===== src/rtl/receive_slot_scheduler_if.sv =====
// Bundle of parser, drain and status signals around receive_slot_scheduler.
// master = parser/consumer side, slave = the scheduler itself.
interface receive_slot_scheduler_if #(
  parameter int RECEIVE_QUE_SLOTS = 4,
  parameter int COUNTER_WIDTH     = 16
);
  localparam int IW = $clog2(RECEIVE_QUE_SLOTS);

  logic [RECEIVE_QUE_SLOTS-1:0] packet_data_valid;
  logic [RECEIVE_QUE_SLOTS-1:0] good_packet;
  logic [RECEIVE_QUE_SLOTS-1:0] bad_packet;
  logic [RECEIVE_QUE_SLOTS-1:0] receive_slot_enable;
  logic [RECEIVE_QUE_SLOTS-1:0] slot_ready;
  logic                         drain_valid;
  logic [IW-1:0]                drain_slot;
  logic                         drain_ready;
  logic                         drain_done;
  logic                         protocol_error;
  logic [COUNTER_WIDTH-1:0]     good_frame_count;
  logic [COUNTER_WIDTH-1:0]     bad_frame_count;

  modport master (
    output packet_data_valid, good_packet, bad_packet, drain_ready, drain_done,
    input  receive_slot_enable, slot_ready, drain_valid, drain_slot,
           protocol_error, good_frame_count, bad_frame_count
  );

  modport slave (
    input  packet_data_valid, good_packet, bad_packet, drain_ready, drain_done,
    output receive_slot_enable, slot_ready, drain_valid, drain_slot,
           protocol_error, good_frame_count, bad_frame_count
  );
endinterface


===== src/rtl/receive_slot_scheduler.sv =====
// Receive slot lifecycle tracker, single-slot offer and round-robin drain arbiter.
// Define RECEIVE_SLOT_STATISTICS_EN to build the saturating good/bad frame counters.
module receive_slot_scheduler #(
  parameter int RECEIVE_QUE_SLOTS = 4,
  parameter int COUNTER_WIDTH     = 16
) (
  input  logic                    clk,
  input  logic                    rst,
  receive_slot_scheduler_if.slave bus
);
  localparam int N  = RECEIVE_QUE_SLOTS;
  localparam int IW = $clog2(N);

  typedef enum logic [1:0] {S_FREE, S_FILLING, S_READY, S_DRAINING} slot_state_t;
  typedef enum logic [1:0] {A_IDLE, A_GRANT, A_BUSY} arb_state_t;

  slot_state_t   slot_q [N];
  slot_state_t   slot_d [N];
  logic [N-1:0]  enable_q, enable_d;
  logic          perr_q, perr_d;
  arb_state_t    arb_q;
  logic [IW-1:0] grant_q, rr_q;
  logic          drain_valid_q;

  logic          handshake, done_ok, offer_found, rr_found;
  logic [N-1:0]  good_ev, bad_ev, ready_vec;
  logic [IW-1:0] rr_pick;
  logic [IW:0]   rr_cand;

  assign handshake = (arb_q == A_GRANT) && bus.drain_ready;
  assign done_ok   = (arb_q == A_BUSY) && bus.drain_done;

  always_comb begin
    perr_d      = perr_q || (bus.drain_done && (arb_q != A_BUSY));
    enable_d    = '0;
    offer_found = 1'b0;
    good_ev     = '0;
    bad_ev      = '0;
    for (int k = 0; k < N; k++) begin
      slot_d[k] = slot_q[k];
      case (slot_q[k])
        S_FREE:     if (bus.packet_data_valid[k] && enable_q[k]) slot_d[k] = S_FILLING;
        // bad wins when both strobes fire together
        S_FILLING:  if (bus.bad_packet[k]) begin
                      slot_d[k] = S_FREE;
                      bad_ev[k] = 1'b1;
                    end else if (bus.good_packet[k]) begin
                      slot_d[k]  = S_READY;
                      good_ev[k] = 1'b1;
                    end
        S_READY:    if (handshake && grant_q == IW'(k)) slot_d[k] = S_DRAINING;
        S_DRAINING: if (done_ok && grant_q == IW'(k)) slot_d[k] = S_FREE;
        default:    slot_d[k] = S_FREE;
      endcase
      if (slot_q[k] != S_FILLING) begin
        if (bus.good_packet[k] || bus.bad_packet[k]) perr_d = 1'b1;
        if (bus.packet_data_valid[k] && !enable_q[k]) perr_d = 1'b1;
      end
    end
    for (int k = 0; k < N; k++) begin
      if (!offer_found && slot_d[k] == S_FREE) begin
        enable_d[k] = 1'b1;
        offer_found = 1'b1;
      end
    end
  end

  generate
    for (genvar gi = 0; gi < N; gi++) begin : g_slot
      always_ff @(posedge clk or posedge rst) begin
        if (rst) slot_q[gi] <= S_FREE;
        else     slot_q[gi] <= slot_d[gi];
      end
      assign ready_vec[gi] = (slot_q[gi] == S_READY);
    end
  endgenerate

  always_ff @(posedge clk or posedge rst) begin
    if (rst) begin
      enable_q <= '0;
      perr_q   <= 1'b0;
    end else begin
      enable_q <= enable_d;
      perr_q   <= perr_d;
    end
  end

  // first READY slot at or after rr_q, wrapping
  always_comb begin
    rr_found = 1'b0;
    rr_pick  = rr_q;
    rr_cand  = '0;
    for (int i = 0; i < N; i++) begin
      rr_cand = {1'b0, rr_q} + (IW+1)'(i);
      if (rr_cand >= (IW+1)'(N)) rr_cand = rr_cand - (IW+1)'(N);
      if (!rr_found && ready_vec[rr_cand[IW-1:0]]) begin
        rr_found = 1'b1;
        rr_pick  = rr_cand[IW-1:0];
      end
    end
  end

  always_ff @(posedge clk or posedge rst) begin
    if (rst) begin
      arb_q         <= A_IDLE;
      grant_q       <= '0;
      rr_q          <= '0;
      drain_valid_q <= 1'b0;
    end else begin
      case (arb_q)
        A_IDLE: if (rr_found) begin
          grant_q       <= rr_pick;
          drain_valid_q <= 1'b1;
          arb_q         <= A_GRANT;
        end
        A_GRANT: if (bus.drain_ready) begin
          drain_valid_q <= 1'b0;
          rr_q          <= (grant_q == IW'(N-1)) ? '0 : grant_q + IW'(1);
          arb_q         <= A_BUSY;
        end
        A_BUSY: if (bus.drain_done) arb_q <= A_IDLE;
        default: arb_q <= A_IDLE;
      endcase
    end
  end

`ifdef RECEIVE_SLOT_STATISTICS_EN
  localparam int SW = COUNTER_WIDTH + IW + 1;
  logic [COUNTER_WIDTH-1:0] good_cnt_q, good_cnt_d, bad_cnt_q, bad_cnt_d;
  logic [SW-1:0]            good_sum, bad_sum;

  // several slots can complete in one cycle, so add the event count then clamp
  always_comb begin
    good_sum = SW'(good_cnt_q);
    bad_sum  = SW'(bad_cnt_q);
    for (int k = 0; k < N; k++) begin
      good_sum = good_sum + SW'(good_ev[k]);
      bad_sum  = bad_sum + SW'(bad_ev[k]);
    end
    good_cnt_d = (good_sum > SW'({COUNTER_WIDTH{1'b1}})) ? '1 : good_sum[COUNTER_WIDTH-1:0];
    bad_cnt_d  = (bad_sum > SW'({COUNTER_WIDTH{1'b1}})) ? '1 : bad_sum[COUNTER_WIDTH-1:0];
  end

  always_ff @(posedge clk or posedge rst) begin
    if (rst) begin
      good_cnt_q <= '0;
      bad_cnt_q  <= '0;
    end else begin
      good_cnt_q <= good_cnt_d;
      bad_cnt_q  <= bad_cnt_d;
    end
  end

  assign bus.good_frame_count = good_cnt_q;
  assign bus.bad_frame_count  = bad_cnt_q;
`else
  logic unused_ev;
  assign unused_ev            = ^{good_ev, bad_ev};
  assign bus.good_frame_count = {COUNTER_WIDTH{1'b0}};
  assign bus.bad_frame_count  = {COUNTER_WIDTH{1'b0}};
`endif

  assign bus.receive_slot_enable = enable_q;
  assign bus.slot_ready          = ready_vec;
  assign bus.drain_valid         = drain_valid_q;
  assign bus.drain_slot          = grant_q;
  assign bus.protocol_error      = perr_q;
endmodule


===== src/flat_wrapper.sv =====
// flat-port wrapper written by rule: the top's interface ports become plain ports
module receive_slot_scheduler_flat 
#(
  parameter int RECEIVE_QUE_SLOTS = 4,
  parameter int COUNTER_WIDTH     = 16
)
  (clk, rst, bus_packet_data_valid, bus_good_packet, bus_bad_packet, bus_drain_ready, bus_drain_done, bus_receive_slot_enable, bus_slot_ready, bus_drain_valid, bus_drain_slot, bus_protocol_error, bus_good_frame_count, bus_bad_frame_count);
  receive_slot_scheduler_if #(.RECEIVE_QUE_SLOTS(RECEIVE_QUE_SLOTS), .COUNTER_WIDTH(COUNTER_WIDTH)) bus_i ();
  input  logic clk;
  input  logic rst;
  input wire logic [$bits(bus_i.packet_data_valid)-1:0] bus_packet_data_valid;
  input wire logic [$bits(bus_i.good_packet)-1:0] bus_good_packet;
  input wire logic [$bits(bus_i.bad_packet)-1:0] bus_bad_packet;
  input wire logic [$bits(bus_i.drain_ready)-1:0] bus_drain_ready;
  input wire logic [$bits(bus_i.drain_done)-1:0] bus_drain_done;
  output wire logic [$bits(bus_i.receive_slot_enable)-1:0] bus_receive_slot_enable;
  output wire logic [$bits(bus_i.slot_ready)-1:0] bus_slot_ready;
  output wire logic [$bits(bus_i.drain_valid)-1:0] bus_drain_valid;
  output wire logic [$bits(bus_i.drain_slot)-1:0] bus_drain_slot;
  output wire logic [$bits(bus_i.protocol_error)-1:0] bus_protocol_error;
  output wire logic [$bits(bus_i.good_frame_count)-1:0] bus_good_frame_count;
  output wire logic [$bits(bus_i.bad_frame_count)-1:0] bus_bad_frame_count;
  assign bus_i.packet_data_valid = bus_packet_data_valid;
  assign bus_i.good_packet = bus_good_packet;
  assign bus_i.bad_packet = bus_bad_packet;
  assign bus_i.drain_ready = bus_drain_ready;
  assign bus_i.drain_done = bus_drain_done;
  assign bus_receive_slot_enable = bus_i.receive_slot_enable;
  assign bus_slot_ready = bus_i.slot_ready;
  assign bus_drain_valid = bus_i.drain_valid;
  assign bus_drain_slot = bus_i.drain_slot;
  assign bus_protocol_error = bus_i.protocol_error;
  assign bus_good_frame_count = bus_i.good_frame_count;
  assign bus_bad_frame_count = bus_i.bad_frame_count;
  receive_slot_scheduler #(.RECEIVE_QUE_SLOTS(RECEIVE_QUE_SLOTS), .COUNTER_WIDTH(COUNTER_WIDTH)) u_core (.clk(clk), .rst(rst), .bus(bus_i));
endmodule

===== config.mk =====
export PLATFORM = asap7
export DESIGN_NAME = receive_slot_scheduler_flat
export DESIGN_NICKNAME = d
export VERILOG_FILES = /design/src/rtl/receive_slot_scheduler_if.sv /design/src/rtl/receive_slot_scheduler.sv /design/src/flat_wrapper.sv
export SDC_FILE = /design/constraint.sdc
export NUM_CORES = 1
export LEC_CHECK = 0
export ABC_AREA = 1
export ABC_CLOCK_PERIOD_IN_PS = 328
export BUFFER_PORTS_ARGS = -buffer_cell BUFx2_ASAP7_75t_R
export CAP_MARGIN = 15
export CORE_MARGIN = 1
export CORE_UTILIZATION = 30
export CORNER = BC
export DETAILED_ROUTE_END_ITERATION = 16
export PLACE_DENSITY = 0.55
export SKIP_CTS_REPAIR_TIMING = 1
export SLEW_MARGIN = 20
export SYNTH_ARGS = -nofsm -noshare
export SYNTH_HDL_FRONTEND = slang
export SYNTH_SLANG_ARGS = --single-unit

===== constraint.sdc =====
# times in ps, capacitances in fF
create_clock -name clk -period 328 [get_ports clk]
set_clock_uncertainty 20 [all_clocks]
set_input_delay 32.8 -clock clk [delete_from_list [all_inputs] [get_ports clk]]
set_output_delay 32.8 -clock clk [all_outputs]
set_load 2 [all_outputs]

==> impl_metrics.tcl, run 1 <==
set metrics [dict create \
    status "completed" \
    m3WireLength_um 253 \
    grt_overflow_total 0 \
    finalMaxSlewViolations 0 \
    wl_um 524 \
    pwr-share-comb 0.688 \
    switching_share 0.542 \
    relSlewSlack 0.597 \
    crit_required_ps 331 \
    worstMarginPinSlew_ps 129 \
    die_h_um 11.5 \
    maxCapViolCount 0 \
    p_int_uw 373 \
    vias 1896 \
    track_usage 0.0490 \
    yosysTopAreaCell "DFFASRHQNx1" \
    path_clk_slew_ps 26 \
    io_pins 60 \
    seq_area_frac_synth 0.280 \
    power_density_nw_per_um2 27000 \
    hold_viol_final 0 \
    grt_pass1_vias 1845 \
    antenna_cells 0 \
    switchingPower_uw 442 \
    vdd_ir_drop_max_mv 5.03 \
    drc 0 \
    crit_fanout 10 \
    fin_crit_ps 236 \
    synth_comb_area_leader "simple AND/OR/NAND/NOR gates" \
    synthAdderAreaFrac 0 \
    dieArea_um2 132 \
    cts_sinks 20 \
    grt_pass1_wl_um 845 \
    pre_cts_slack_ps 95.1 \
    total_power_uw 815 \
    critPathLaunch "u_core.rr_q[0]" \
    finalSetupViolCount 0 \
    synth_top_cell_area_share 0.280 \
    grt_max_degree 21 \
    post_route_cells_drive_above_1_share 0.226 \
    ys_seq_elements 20 \
    rr_worst_depth 10 \
    place_congestion 0.532 \
    synth.top_cells.by_area "DFFASRHQNx1, BUFx2, OAI21x1, AOI21x1, NOR2x1" \
    cts-htree-levels 1 \
    worstSetupPathType "register to register" \
    yosys.area_share.xor_xnor 0.0129 \
    cts_root_buf "BUFx2" \
    crit_path_end_kind "register" \
    p_seq_frac 0.244 \
    finalCritPeriodShare 0.718 \
    fin_ws_ps 92.4 \
    ys_types 35 \
    drtAntennaViolNets 0 \
    dp_hpwl_um 447 \
    setup-tns-final_ps 0 \
    ys_warn_count 1 \
    avgSynthCellArea_um2 0.114 \
    syn_inst 237 \
    synth_ff_type "DFFASRHQNx1" \
    timing.rr.start "u_core.rr_q[0]" \
    endpoint "u_core.bus.drain_slot[1]" \
    clkLatencyLatePin_ps 35 \
    worstSetupStartpointType "register" \
    initial_core_util 0.312 \
    via_per_inst 5.46 \
    cts_tree "done" \
    wire_per_inst_um 1.51 \
    first_pass_iters 3 \
    rrSetupSlack_ps 92 \
    syn_to_final_growth_pct 11.7 \
    async_flop_share 1.00 \
    nets 296 \
    p_leak_uw 0.0143 \
    clockBufferDepth 2 \
    hold_class "primary input to register" \
    cp.arrival_ps 239 \
    synth_compound_area_frac 0.227 \
    io_buffers 27 \
    die_x_um 11.5 \
    syn_area_um2 27.1 \
    core-area_um2 86.8 \
    rsz0062_at_grt "no" \
    numCtsBuffers 3 \
    r2r_end "u_core.bus.drain_slot[1]" \
    fmax_mhz 4240 \
    drt_iter0_drc 45 \
    wl_m2_um 201 \
    row_count 34 \
    wl_m4_um 40 \
    synth-simple-area-share 0.265 \
    clock_power_share 0.068 \
]
cell type report:
| type | instances | area, µm² |
|---|---|---|
| well taps | 68 | 1.98 |
| repair buffers | 30 | 2.20 |
| fillers | 497 | 56.5 |
| flip-flops and latches | 20 | 7.58 |
| inverters | 45 | 2.14 |
| tie cells | 52 | 2.27 |
| clock buffers | 4 | 0.394 |
| multi-input cells | 128 | 13.7 |
power by group through the flow:
| stage | Clock [µW] | Combinational (µW) | Sequential [µW] |
|---|---|---|---|
| after floorplan | 0 | 564 | 175 |
| after global placement | 0 | 561 | 202 |
| after detailed placement | 0 | 562 | 202 |
| after CTS | 56.9 | 563 | 199 |
| after global routing | 59.6 | 589 | 203 |
| final | 55.6 | 561 | 199 |
cells in the mapped netlist (2+ instances only):
cell	number
NOR3x1	4
AO21x2	2
NAND2x1	14
DFFASRHQNx1	20
OAI21x1	19
OA21x2	4
AO21x1	8
OA211x2	2
INVx3	2
NAND2x2	3
NOR2x1	20
AND3x1	7
AND2x2	4
AO32x1	2
AND4x1	8
BUFx2	34
NAND3x1	3
INVx2	8
INVx1	35
OR3x1	2
BUFx12f	2
AOI21x1	17
BUFx3	5
through the flow:
step	area [µm²]	util	hold WS, ps	instances
floorplan	29.2	-	21.7	287
CTS	30.1	0.347	-4.49	345
finish	30.2	0.349	3.52	347
global placement	29.7	0.342	30.8	341
global route	30.2	0.349	3.34	347
detailed placement	29.7	0.342	30.7	341
cell families (layout without fill, tap and decap cells):
kind of cell              count (synthesis)  count (layout)
AOI/OAI and AO/OA                        55              55
other                                     2              52
buffers and inverters                    87              79
and+or+nand+nor                          71              71
xor gates and xnor gates                  2               2
DFF                                      20              20
per-layer routing:
layer / GRT usage / share of wire
M6: 0 / 0
M3: 0.0946 / 0.48
M5: 0.0213 / 0.053
M7: 0 / 0
M4: 0.0161 / 0.076
M2: 0.109 / 0.38
worst min path at each step:
| stage | from | end | slack (ps) | cells after the start |
|---|---|---|---|---|
| floorplan | bus_drain_ready | u_core.arb_q[0] | 22 | 2 |
| finish | bus_good_packet[1] | u_core.slot_q[4] | 4 | 4 |
| global route | bus_good_packet[1] | u_core.slot_q[4] | 3 | 4 |
| global placement | u_core.bus.drain_valid | u_core.bus.drain_valid | 31 | 2 |
| CTS | bus_drain_done | u_core.arb_q[1] | -4 | 3 |
| detailed placement | u_core.bus.drain_valid | u_core.bus.drain_valid | 31 | 2 |
placed cells by master, fill, tap and decap left out, drive strengths merged:
master	netlist	final
OA211	2	2
NAND3	3	3
XNOR2	1	1
AND2	5	5
AND4	8	8
NOR2	20	20
TIEHI	1	20
INV	45	45
AOI21	17	17
AND3	7	7
NOR3	4	4
OAI21	19	19
NAND2	17	17
AOI211	1	1
OR5	1	1
OR2	2	2
OR3	3	3
OA21	4	4
XOR2	1	1
BUF	42	34
TIELO	1	32
AO32	2	2
DFFASRHQN	20	20
OR4	1	1
AO21	10	10
state kept, by name, summed over array words and instances, names as in the netlist:
name,cells
u_core.slot_q,8
u_core.bus.receive_slot_enable,4
u_core.arb_q,2
u_core.bus.drain_slot,2
u_core.rr_q,2
u_core.bus.drain_valid,1
u_core.bus.protocol_error,1
worst max-delay path: stages, from the launching register on:
cell         delay, ps
DFFASRHQNx1         51
BUFx3               29
XNOR2x1             26
OAI21x1             16
NAND2x2             18
NAND2x2              7
NOR2x1               8
AOI21x1             18
INVx3               10
NOR2x1               9
AOI21x1              8
No activity file was read; power rests on OpenSTA's default activity.
==> run 2: changes to the inputs <==
--- a/config.mk
+++ b/config.mk
@@ -6,7 +6,7 @@
 export NUM_CORES = 1
 export LEC_CHECK = 0
 export ABC_AREA = 1
-export ABC_CLOCK_PERIOD_IN_PS = 328
+export ABC_CLOCK_PERIOD_IN_PS = 230
 export BUFFER_PORTS_ARGS = -buffer_cell BUFx2_ASAP7_75t_R
 export CAP_MARGIN = 15
 export CORE_MARGIN = 1
==> constraint.sdc (replaced) <==
# times in ps, capacitances in fF
create_clock -name clk -period 230 [get_ports clk]
set_clock_uncertainty 20 [all_clocks]
set_input_delay 23 -clock clk [delete_from_list [all_inputs] [get_ports clk]]
set_output_delay 23 -clock clk [all_outputs]
set_load 2 [all_outputs]
==> impl_metrics.tcl, run 2 (same netlist as run 1, synthesis figures left out) <==
set metrics [dict create \
    p_leak_uw 0.0173 \
    numCtsBuffers 3 \
    grt_pass1_wl_um 874 \
    die_x_um 11.5 \
    largest_reg_flops 8 \
    cts_root_buf "BUFx2" \
    dieArea_um2 132 \
    grt_max_degree 21 \
    io_buffers 27 \
    post_route_cells_drive_above_1_share 0.319 \
    final_util 0.388 \
    crit_top_cell "AOI21x1" \
    fin_area_um2 33.7 \
    layout_commonest_cell "BUFx2" \
    worstMarginPinSlew_ps 130 \
    status "completed" \
    dp_hpwl_um 455 \
    finalMaxSlewViolations 0 \
    crit_family "flip-flops" \
    grt_pass1_vias 1896 \
    crit_required_ps 233 \
    crit_path_max_incr_delay_ps 49 \
    cts_tree "done" \
    relSlewSlack 0.594 \
    path_cells "BUFx6f -> BUFx6f -> AOI21x1 -> OAI21x1 -> NAND2x2 -> NAND2x2 -> NOR2x1 -> AOI21x1 -> INVx3 -> NOR2x1 -> AOI21x1" \
    fin_crit_ps 224 \
    core-area_um2 86.8 \
    fmax_mhz 4460 \
    clockBufferDepth 2 \
    drc 0 \
    whs_ps 1.55 \
    crit_fanout 5 \
    wire_per_inst_um 1.42 \
    syn_to_final_growth_pct 24.4 \
    first_pass_iters 2 \
    vias 2026 \
    clkLatencyLatePin_ps 36 \
    num-fill-cells 497 \
    layout_common_cells "BUFx2, INVx1, TIELOx1, BUFx3" \
    drtAntennaViolNets 0 \
    cts_sinks 20 \
    grt_overflow_total 0 \
    finalSetupViolCount 0 \
    track_usage 0.0508 \
    path_buf_inv 3 \
    nets 334 \
    vdd_ir_drop_max_mv 7.62 \
    placement.cell_area_um2 31.1 \
    crit_path_top_delay_cell "DFFASRHQNx1" \
    regMostFlops "u_core.slot_q" \
    finalCritPeriodShare 0.974 \
    place_congestion 0.542 \
    worstSetupStartpointType "register" \
    pre_cts_slack_ps -0.336 \
    hold_class "primary input to register" \
    cts-htree-levels 1 \
    io_pins 60 \
    via_per_inst 5.26 \
    antenna_cells 0 \
    wl_um 546 \
    row_count 34 \
    drt_iter0_drc 16 \
    setup-tns-final_ps 0 \
    cp.arrival_ps 227 \
    fin_ws_ps 5.94 \
    initial_core_util 0.312 \
    path_clk_slew_ps 27 \
    crit_path_end_kind "register" \
    power_density_nw_per_um2 38700 \
    maxCapViolCount 0 \
    worstSetupPathType "register to register" \
    die_h_um 11.5 \
    hold_viol_final 0 \
]
## run 2: path summary, 6_finish.rpt
path / start / endpoint / slack (ps) / depth (start not counted)
worst max-delay path: u_core.rr_q[0] / u_core.bus.drain_slot[1] / 6 / 11
worst min-delay path: bus_bad_packet[3] / u_core.slot_q[1] / 2 / 5
worst max register to register: u_core.rr_q[0] / u_core.bus.drain_slot[1] / 6 / 11
worst min register to register: u_core.bus.drain_valid / u_core.bus.drain_valid / 31 / 2
max in group asynchronous: rst / u_core.arb_q[1] / 161 / 3
min in group asynchronous: rst / u_core.bus.receive_slot_enable[2] / 6 / 3
## run 2: metrics by stage
stage / power [µW] / std cells
2_1_floorplan: 1050 / 287
3_3_place_gp: 1150 / 356
3_5_place_dp: 1150 / 356
4_1_cts: 1230 / 360
5_1_grt: 1370 / 385
6_report: 1300 / 385
## run 2: cell type report
type                    instances  area, µm²  share of cell area
multi-input cells             128       13.7               0.406
flip-flops and latches         20       7.58               0.225
repair buffers                 68       5.54               0.165
tie cells                      52       2.27              0.0676
inverters                      45       2.22              0.0659
well taps                      68       1.98              0.0589
clock buffers                   4      0.394              0.0117
## run 2: worst reg2reg max path, stage by stage (launching register included)
cell	delay (ps)
DFFASRHQNx1	49
BUFx6f	20
BUFx6f	16
AOI21x1	11
OAI21x1	11
NAND2x2	21
NAND2x2	8
NOR2x1	9
AOI21x1	20
INVx3	11
NOR2x1	9
AOI21x1	8
## run 2: layer usage
| layer | vias to the layer above | routed length [µm] | track usage |
|---|---|---|---|
| M2 | 1065 | 220 | 0.115 |
| M1 | 826 | - | - |
| M7 | - | 0 | 0 |
| M5 | 0 | 31 | 0.0210 |
| M3 | 95 | 258 | 0.0971 |
| M4 | 40 | 35 | 0.0161 |
| M6 | 0 | 0 | 0 |
## run 2: power breakdown
| part | leakage [µW] | switching, µW | internal [µW] |
|---|---|---|---|
| Sequential | 0.00232 | 59.9 | 198 |
| Clock | 0.000283 | 43.9 | 37.3 |
| Combinational | 0.0147 | 556 | 409 |
==> run 3: changes to the inputs <==
--- a/config.mk
+++ b/config.mk
@@ -9,11 +9,14 @@
 export ABC_CLOCK_PERIOD_IN_PS = 230
 export BUFFER_PORTS_ARGS = -buffer_cell BUFx2_ASAP7_75t_R
 export CAP_MARGIN = 15
+export CELL_PAD_IN_SITES_DETAIL_PLACEMENT = 1
+export CELL_PAD_IN_SITES_GLOBAL_PLACEMENT = 1
 export CORE_MARGIN = 1
 export CORE_UTILIZATION = 30
 export CORNER = BC
 export DETAILED_ROUTE_END_ITERATION = 16
-export PLACE_DENSITY = 0.55
+export GPL_TIMING_DRIVEN = 0
+export PLACE_DENSITY = 0.68
 export SKIP_CTS_REPAIR_TIMING = 1
 export SLEW_MARGIN = 20
 export SYNTH_ARGS = -nofsm -noshare
==> impl_metrics.tcl, run 3 (same netlist as run 1, synthesis figures left out) <==
set metrics [dict create \
    row_count 34 \
    place_congestion 0.511 \
    numCtsBuffers 3 \
    wl_m2_um 222 \
    post_route_cells_drive_above_1_share 0.370 \
    syn_to_final_growth_pct 31.1 \
    fin_ws_ps -5.41 \
    largest_reg_flops 8 \
    cts-htree-levels 1 \
    worstSetupPathType "register to register" \
    initial_core_util 0.312 \
    cts_sinks 20 \
    clkLatencyLatePin_ps 37 \
    io_buffers 27 \
    dieArea_um2 132 \
    wl_m4_um 35 \
    placement.cell_area_um2 33.2 \
    nets 358 \
    die_h_um 11.5 \
    total_power_uw 1310 \
    violations "negative setup slack" \
    status "finished, violations left" \
    crit_required_ps 237 \
    hold_viol_final 0 \
    via_per_inst 5.10 \
    vdd_ir_drop_max_mv 6.74 \
    finalCritPeriodShare 1.02 \
    layout_common_cells "BUFx2, INVx1, TIELOx1" \
    pre_cts_slack_ps -3.26 \
    first_pass_iters 2 \
    relSlewSlack 0.594 \
    maxCapViolCount 0 \
    wire_per_inst_um 1.41 \
    m3WireLength_um 282 \
    p_leak_uw 0.0190 \
    power_density_nw_per_um2 36800 \
    grt_overflow_total 0 \
    core-area_um2 86.8 \
    layout_commonest_cell "BUFx2" \
    track_usage 0.0525 \
    fin_crit_ps 235 \
    vias 2084 \
    grt_max_degree 21 \
    worstMarginPinSlew_ps 130 \
    io_pins 60 \
    fmax_mhz 4250 \
    cp.arrival_ps 243 \
    fin_area_um2 35.5 \
    wl_um 577 \
    whs_ps 1.84 \
    cts_root_buf "BUFx2" \
    crit_fanout 8 \
    rsz0062_at_grt "yes" \
    finalSetupViolCount 4 \
    crit_path_end_kind "register" \
    cts_tree "done" \
    crit_family "buffers and inverters" \
    hold_class "primary input to register" \
    antenna_cells 0 \
    regMostFlops "u_core.slot_q" \
    clockBufferDepth 2 \
    drt_iter0_drc 36 \
    drtAntennaViolNets 0 \
    path_buf_inv 4 \
    finalMaxSlewViolations 0 \
    crit_path_top_delay_cell "DFFASRHQNx1" \
    path_clk_slew_ps 31 \
    worstSetupStartpointType "register" \
    drc 0 \
    grt_pass1_vias 2008 \
    die_x_um 11.5 \
    dp_hpwl_um 480 \
    grt_pass1_wl_um 907 \
    path_cells "BUFx3 -> INVx3 -> BUFx12f -> AOI21x1 -> OAI21x1 -> NAND2x2 -> NAND2x2 -> NOR2x1 -> AOI21x1 -> BUFx3 -> AO21x2" \
    crit_path_max_incr_delay_ps 53 \
]
-- run 3: cell types whose count changed in the layout (fill, tap and decap cells not counted), moves of 2 or more --
cell,delta
BUFx2,+33
BUFx3,-10
BUFx12f,+2
BUFx6f,-2
INVx3,+2
-- run 3: path summary, 6_finish.rpt --
kind | end | slack, ps | from | cells after the start
worst max-delay path | u_core.bus.drain_valid | -5 | u_core.rr_q[0] | 11
worst min-delay path | u_core.slot_q[1] | 2 | bus_bad_packet[3] | 5
worst max register to register | u_core.bus.drain_valid | -5 | u_core.rr_q[0] | 11
worst min register to register | u_core.bus.drain_valid | 31 | u_core.bus.drain_valid | 2
max in group asynchronous | u_core.bus.drain_slot[1] | 161 | rst | 3
min in group asynchronous | u_core.bus.protocol_error | 6 | rst | 3
-- run 3: per-stage QoR --
stage / std cells / TNS (ps) / utilization
after detailed placement: 382 / -5.81 / 0.383
after global routing: 409 / -50.3 / 0.409
final: 409 / -15.7 / 0.409
after CTS: 386 / -15.3 / 0.386
after floorplan: 287 / 0 / -
after global placement: 382 / -3.38 / 0.383
-- run 3: where the power goes --
group | internal, µW | switching, µW | leakage (µW) | total (µW)
sequential | 198 | 52.4 | 0.00232 | 250
combinational | 424 | 565 | 0.0165 | 989
clock | 20.3 | 46.5 | 0.000179 | 66.9
-- run 3: worst min-delay path, delay by kind of cell --
family | cells | cell delay [ps]
simple gates | 2 | 26
buf+inv | 3 | 23
-- run 3: final cells by class --
type,count,area [µm²]
Fill cell,639,51.3
Sequential cell,20,7.58
Inverter,45,2.14
Multi-Input combinational cell,128,13.7
Clock inverter,1,0.0729
Timing Repair Buffer,50,3.86
Clock buffer,3,0.219
Buffer,42,3.67
Tap cell,68,1.98
Tie cell,52,2.27
-- run 3: per-layer routing --
metal | vias to the layer above | share of wire | GRT usage
M7 | - | 0 | 0
M6 | 0 | 0 | 0
M5 | 0 | 0.064 | 0.0229
M4 | 45 | 0.061 | 0.0164
M3 | 85 | 0.49 | 0.106
M2 | 1080 | 0.38 | 0.112
M1 | 874 | - | -
